==> config.mk <==
export PLATFORM = asap7
export DESIGN_NAME = countdown_timer
export DESIGN_NICKNAME = d
export VERILOG_FILES = /design/src/rtl/countdown_timer.sv
export SDC_FILE = /design/constraint.sdc
export NUM_CORES = 1
export LEC_CHECK = 0
export BUFFER_PORTS_ARGS = -buffer_cell BUFx2_ASAP7_75t_R
export CORE_MARGIN = 1
export CORE_UTILIZATION = 45
export CORNER = TC
export DETAILED_ROUTE_END_ITERATION = 8
export PLACE_DENSITY = 0.7
export SETUP_SLACK_MARGIN = 50.0
export SYNTH_ARGS = -nofsm -noshare
export SYNTH_HDL_FRONTEND = slang
export SYNTH_SLANG_ARGS = --single-unit
==> constraint.sdc <==
# times in ps, capacitances in fF
create_clock -name clk -period 475 [get_ports clk]
set_input_delay 47.5 -clock clk [delete_from_list [all_inputs] [get_ports clk]]
set_output_delay 47.5 -clock clk [all_outputs]
set_load 1 [all_outputs]
==> src/rtl/countdown_timer.sv <==
// MM:SS BCD countdown timer driven by the 1 Hz tick; counts a loaded value down to 00:00,
// then holds and raises done until start_stop returns it to idle.
module countdown_timer (
  input  logic        clk,
  input  logic        reset,
  input  logic        tick,
  input  logic        load,
  input  logic [15:0] load_value,
  input  logic        start_stop,
  output logic [3:0]  min_tens,
  output logic [3:0]  min_ones,
  output logic [3:0]  sec_tens,
  output logic [3:0]  sec_ones,
  output logic        running,
  output logic        done
);

  typedef enum logic [1:0] {StIdle, StRun, StPause, StDone} state_e;

  state_e     state_q, state_d;
  logic       tick_q;
  logic [3:0] mt_q, mt_d, mo_q, mo_d, st_q, st_d, so_q, so_d;
  logic [3:0] dec_mt, dec_mo, dec_st, dec_so;
  logic       sec_pulse, count_zero, count_one;

  function automatic logic [3:0] clamp(input logic [3:0] v, input logic [3:0] mx);
    return (v > mx) ? mx : v;
  endfunction

  assign sec_pulse  = tick & ~tick_q;
  assign count_zero = (mt_q == 4'd0) && (mo_q == 4'd0) && (st_q == 4'd0) && (so_q == 4'd0);
  assign count_one  = (mt_q == 4'd0) && (mo_q == 4'd0) && (st_q == 4'd0) && (so_q == 4'd1);

  // One-second BCD borrow chain; never applied to 00:00.
  always_comb begin
    dec_mt = mt_q;
    dec_mo = mo_q;
    dec_st = st_q;
    dec_so = so_q - 4'd1;
    if (so_q == 4'd0) begin
      dec_so = 4'd9;
      if (st_q == 4'd0) begin
        dec_st = 4'd5;
        if (mo_q == 4'd0) begin
          dec_mo = 4'd9;
          dec_mt = mt_q - 4'd1;
        end else begin
          dec_mo = mo_q - 4'd1;
        end
      end else begin
        dec_st = st_q - 4'd1;
      end
    end
  end

  always_comb begin
    state_d = state_q;
    mt_d    = mt_q;
    mo_d    = mo_q;
    st_d    = st_q;
    so_d    = so_q;
    if (load) begin
      mt_d    = clamp(load_value[15:12], 4'd9);
      mo_d    = clamp(load_value[11:8], 4'd9);
      st_d    = clamp(load_value[7:4], 4'd5);
      so_d    = clamp(load_value[3:0], 4'd9);
      state_d = StIdle;
    end else begin
      unique case (state_q)
        StIdle: begin
          if (start_stop && !count_zero) state_d = StRun;
        end
        StRun: begin
          if (sec_pulse) begin
            mt_d = dec_mt;
            mo_d = dec_mo;
            st_d = dec_st;
            so_d = dec_so;
          end
          // Reaching zero outranks a simultaneous pause request.
          if (sec_pulse && count_one) begin
            state_d = StDone;
          end else if (start_stop) begin
            state_d = StPause;
          end
        end
        StPause: begin
          if (start_stop) state_d = StRun;
        end
        StDone: begin
          if (start_stop) state_d = StIdle;
        end
      endcase
    end
  end

  always_ff @(posedge clk or posedge reset) begin
    if (reset) begin
      state_q <= StIdle;
      tick_q  <= 1'b1;
      mt_q    <= 4'd0;
      mo_q    <= 4'd0;
      st_q    <= 4'd0;
      so_q    <= 4'd0;
    end else begin
      state_q <= state_d;
      tick_q  <= tick;
      mt_q    <= mt_d;
      mo_q    <= mo_d;
      st_q    <= st_d;
      so_q    <= so_d;
    end
  end

  assign min_tens = mt_q;
  assign min_ones = mo_q;
  assign sec_tens = st_q;
  assign sec_ones = so_q;
  assign running  = (state_q == StRun);
  assign done     = (state_q == StDone);

endmodule

==> results.cfg, run 1 <==
[synthesis]
synth_top_area_share = 0.3580
yosys-top-cells-count = INVx1 (25), DFFASRHQNx1 (19), AND2x2 (9), AND3x1 (9), NAND2x1 (8)
syn_area_per_cell_um2 = 0.1341
synth.ff_latch_count = 19
yosysMostFrequentCell = INVx1
netlist_area_um2 = 20.12
yosysTopAreaCell = DFFASRHQNx1
synthTopCellsByArea = DFFASRHQNx1 (36%), INVx1 (5.4%), AND2x2 (3.9%), AND3x1 (3.9%), OA21x2 (3.6%)
ys_seq_area_frac = 0.3580
synthCells = 150
synth_ff_type = DFFASRHQNx1
synthArstFlopShare = 1.000
post_synth_num_cell_types = 37
ys_warn_count = 1

[setup_path]
critPathMaxFanout = 6
critPathLaunchType = flip-flop
crit_type = flip-flop to flip-flop
r2r-start = sec_ones[0]
cp_data_required_time_ps = 505
r2r-end = min_ones[2]
arrival_ps = 304
worstRegToRegCells = 4
reg2reg_slack_ps = 201
cp-end-kind = flip-flop

[cts]
cts_tree = done
h-tree-depth = 1
cts_buffers = 3
cts-root-buf = BUFx2
clockBufferDepth = 2
path_clk_slew_ps = 35
clock_sinks = 19
postCtsSetupBuffers = 0
insertion_delay_ps = 47
cts_resized = 0

[floorplanning]
dieArea_um2 = 75.45
num_io_pins = 39
die_w_um = 8.686
rows = 24
initial_core_util = 0.4675
core_um2 = 43.04
fp.dieH_um = 8.686

[place]
portBuffers = 38
gp_congestion = 0.5089
dp_hpwl_um = 333.5
place_area_um2 = 24.45
dp_slack_ps = 164.5

[timing]
fin_crit_sh = 0.5769
worst_pin_slew_ps = 172.8
period_needed_ps = 274.0
timing.fmax_ghz = 3.649
setup_ws_ps = 201.0
setup_violations = 0
fin_skew_ps = 4.149
rsz0062_at_grt = false
max-slew-margin-rel = 0.4599
tns_ps = 0
slew_viol_final = 0
hold_viol_final = 0

[hold_path]
hold_end = tick_q
hp-class = input port to flip-flop
min_from = tick
min_delay_path_depth = 2

[route]
route.antenna.remaining_nets = 0
wl_um = 427
via_per_inst = 6.476
drtIter0Drc = 21
dr.pass1.iters = 3
drc = 0
wire_per_inst_um = 1.694
vias = 1632

[power_and_ir_drop]
power.total_mw = 0.1183
worst_ir_drop_vdd_uv = 1031
cellPowerDensity_nw_per_um2 = 4766
p_leak_nw = 16.08

[grt]
grt_usage = 0.07004
overflow = 0
grt_start_max_net_pins = 29
grt_pass1_vias = 1584
grt_pass1_wl_um = 694

[cells_and_area]
nets = 226
syn_to_final_growth_pct = 23.34
design_area_um2 = 24.82
antenna_cells = 0
drive_above_1_share = 0.4167
fillers = 252

[flow_run]
max-cap-violations = 0

[outcome]
status = completed
worst max-delay path, stage by stage (launching register included):
cell	delay, ps
DFFASRHQNx1	86
AND4x2	59
AND5x2	54
OR2x2	28
AO32x2	28
state kept, by name, indices dropped and copies added (netlist names):
register  cells
state_q       2
sec_tens      4
min_tens      4
tick_q        1
min_ones      4
sec_ones      4
layout by cell type, fill, tap and decap left out, drive strengths merged, types with 4 or more instances in the layout:
master,instances
OR3,5
AO22,4
AND3,9
OR2,4
AO21,6
TIEHI,19
INV,26
AND4,4
BUF,43
OA21,7
AND2,9
AO32,7
DFFASRHQN,19
NAND2,8
AND5,4
OA211,5
stage by stage:
step	util	cells	hold WS (ps)
5_1_grt	0.5766	252	11.77
3_5_place_dp	0.5681	247	54.17
3_3_place_gp	0.5681	247	53.96
2_1_floorplan	-	168	37.12
6_report	0.5766	252	13.43
4_1_cts	0.5766	252	12.75
cell type report:
class,instances,area [um2],area share
multi-input cells,97,11.10,0.4471
inverters,26,1.152,0.04642
well taps,48,1.400,0.05640
flip-flops and latches,19,7.203,0.2902
repair buffers,39,2.843,0.1146
tie cells,19,0.8311,0.03349
clock buffers,4,0.2916,0.01175
power breakdown:
part	internal, mW	total (mW)	switching (mW)
logic	0.0221	0.0428	0.0207
clock network	0.00862	0.0237	0.0151
registers	0.0441	0.0518	0.00773
worst max-delay path by stage:
stage	start	to
global placement	load	min_ones[2]
global route	sec_ones[0]	min_ones[2]
CTS	sec_ones[0]	min_ones[2]
floorplan	sec_ones[0]	min_ones[2]
finish	sec_ones[0]	min_ones[2]
detailed placement	load	min_ones[2]
logic make-up after synthesis:
kind of cell	after synthesis	share of synthesized area
AOI/OAI and AO/OA	44	0.2812
and+or+nand+nor	50	0.2457
DFF	19	0.3580
buffers and inverters	33	0.08841
xor gates and xnor gates	3	0.02464
other	1	0.002174
layer usage:
metal	up-vias	wire, um	share of wire	track usage
M2	890	159	0.37	0.1457
M3	98	207	0.48	0.1426
M1	621	-	-	-
M4	23	39	0.091	0.02647
M6	0	0	0	0
M7	-	0	0	0
M5	0	20	0.047	0.02658
timing repair:
item                                    in CTS  in global routing
endpoints found under the hold margin        1                  0
endpoints found under the setup margin       0                  0
hold buffers                                 1                  0
Power figures use the tool's default switching activity.
==> inputs of run 2 (changes only) <==
==> constraint.sdc (replaced) <==
# times in ps, capacitances in fF
create_clock -name clk -period 280 [get_ports clk]
set_input_delay 28 -clock clk [delete_from_list [all_inputs] [get_ports clk]]
set_output_delay 28 -clock clk [all_outputs]
set_load 1 [all_outputs]
==> results.cfg, run 2 (synthesized netlist as in run 1, its figures left out) <==
[outcome]
status = completed

[timing]
setup_violations = 0
rsz0062_at_grt = true
fin_crit_sh = 0.8377
timing.hold.ws_ps = 3.610
hold_viol_final = 0
max-slew-margin-rel = 0.4538
slew_viol_final = 0
worst_pin_slew_ps = 174.8
period_needed_ps = 234.6
tns_ps = 0
fin_skew_ps = 3.647
timing.fmax_ghz = 4.263

[grt]
grt_pass1_wl_um = 763
grt_pass1_vias = 1679
grt_start_max_net_pins = 28
grt_usage = 0.07782
overflow = 0

[cts]
cts-root-buf = BUFx2
cts_tree = done
cts_buffers = 3
insertion_delay_ps = 46
path_clk_slew_ps = 32
clock_sinks = 19
clockBufferDepth = 2
cts_resized = 0
h-tree-depth = 1

[route]
drc = 0
wire_per_inst_um = 1.720
wl_um = 473
route.antenna.remaining_nets = 0
vias = 1785
dr.pass1.iters = 3
via_per_inst = 6.491
drtIter0Drc = 25

[power_and_ir_drop]
p_sw_frac = 0.3615
clock_power_share = 0.185
power.switching_mw = 0.07703
p_int_mw = 0.1360
p_leak_nw = 19.50
seqPwrFrac = 0.386
worst_ir_drop_vdd_uv = 1980
power.total_mw = 0.2131
cellPowerDensity_nw_per_um2 = 7896
power_frac_comb = 0.428

[setup_path]
reg2reg_slack_ps = 45
path_cells = AND4x2 > AND5x2 > OR2x2 > AO32x2
startpoint = sec_ones[0]
slowest_delay_ps = 65
worstRegToRegCells = 4
r2r-start = sec_ones[0]
r2r-end = min_ones[2]
arrival_ps = 265
cp.depth = 4
endpoint = min_ones[2]
worst-path-buf-inv = 0
path_delay_family = simple AND/OR/NAND/NOR gates
critPathMaxFanout = 5
cp-end-kind = flip-flop
crit_type = flip-flop to flip-flop
critPathLaunchType = flip-flop
cpMaxStageDelayCell = DFFASRHQNx1
cp_data_required_time_ps = 310

[hold_path]
hp-class = input port to flip-flop
min_from = load_value[15]

[floorplanning]
rows = 24
initial_core_util = 0.4675
num_io_pins = 39
die_w_um = 8.686
dieArea_um2 = 75.45
fp.dieH_um = 8.686
core_um2 = 43.04

[cells_and_area]
syn_to_final_growth_pct = 34.13
antenna_cells = 0
drive_above_1_share = 0.4802
final_cell_mix = BUFx2 (44), INVx1 (25), BUFx3 (22), DFFASRHQNx1 (19), TIEHIx1 (19)
mostFrequentLayoutCell = BUFx2
nets = 249

[place]
gp_congestion = 0.5318
portBuffers = 38
dp_hpwl_um = 355.5

[flow_run]
max-cap-violations = 0
[run 2: layer usage]
layer,wire length (um),GRT usage
M7,0,0
M6,0,0
M5,25,0.03054
M4,36,0.01891
M3,246,0.1697
M2,165,0.1571
[run 2: cell type report]
| type | count | area [um2] |
|---|---|---|
| timing repair buffer | 62 | 4.841 |
| inverter | 26 | 1.152 |
| tie | 19 | 0.8311 |
| multi-input combinational | 97 | 11.27 |
| sequential | 19 | 7.203 |
| tap | 48 | 1.400 |
| fill | 249 | 16.05 |
| clock buffer | 4 | 0.2916 |
[run 2: worst min-delay path, cell delays in order]
cell and delay, ps:
BUFx2 19, AOI21x1 13, OAI22x1 9
[run 2: per-stage QoR]
stage	utilization	setup WS, ps	area, um2	instances
final	0.6270	45.44	26.99	275
after global routing	0.6270	42.95	26.99	275
after CTS	0.6209	46.84	26.73	272
after global placement	0.5904	40.39	25.41	256
after detailed placement	0.5904	36.01	25.41	256
after floorplan	-	31.78	21.08	168
[run 2: power groups by stage]
stage                     combinational (mW)  clock, mW  sequential (mW)
after floorplan                       0.0538          0           0.0873
after global placement                0.0806          0           0.0860
after detailed placement              0.0820          0           0.0865
after CTS                             0.0903     0.0403           0.0823
after global routing                  0.0952     0.0423           0.0828
final                                 0.0913     0.0395           0.0823
[run 2: how the worst min path moves through the flow]
stage             endpoint  cells after the start  slack (ps)
2_1_floorplan       tick_q                      0          18
3_3_place_gp        tick_q                      1          34
3_5_place_dp        tick_q                      1          35
4_1_cts        min_tens[3]                      3           3
5_1_grt        min_tens[3]                      3           2
6_report       min_tens[3]                      3           4
[run 2: what timing repair did]
action,4_1_cts,5_1_grt
endpoints found under the setup margin,11,9
hold endpoints to repair,1,0
setup buffers,10,3
pin swaps,4,3
hold buffers,2,0
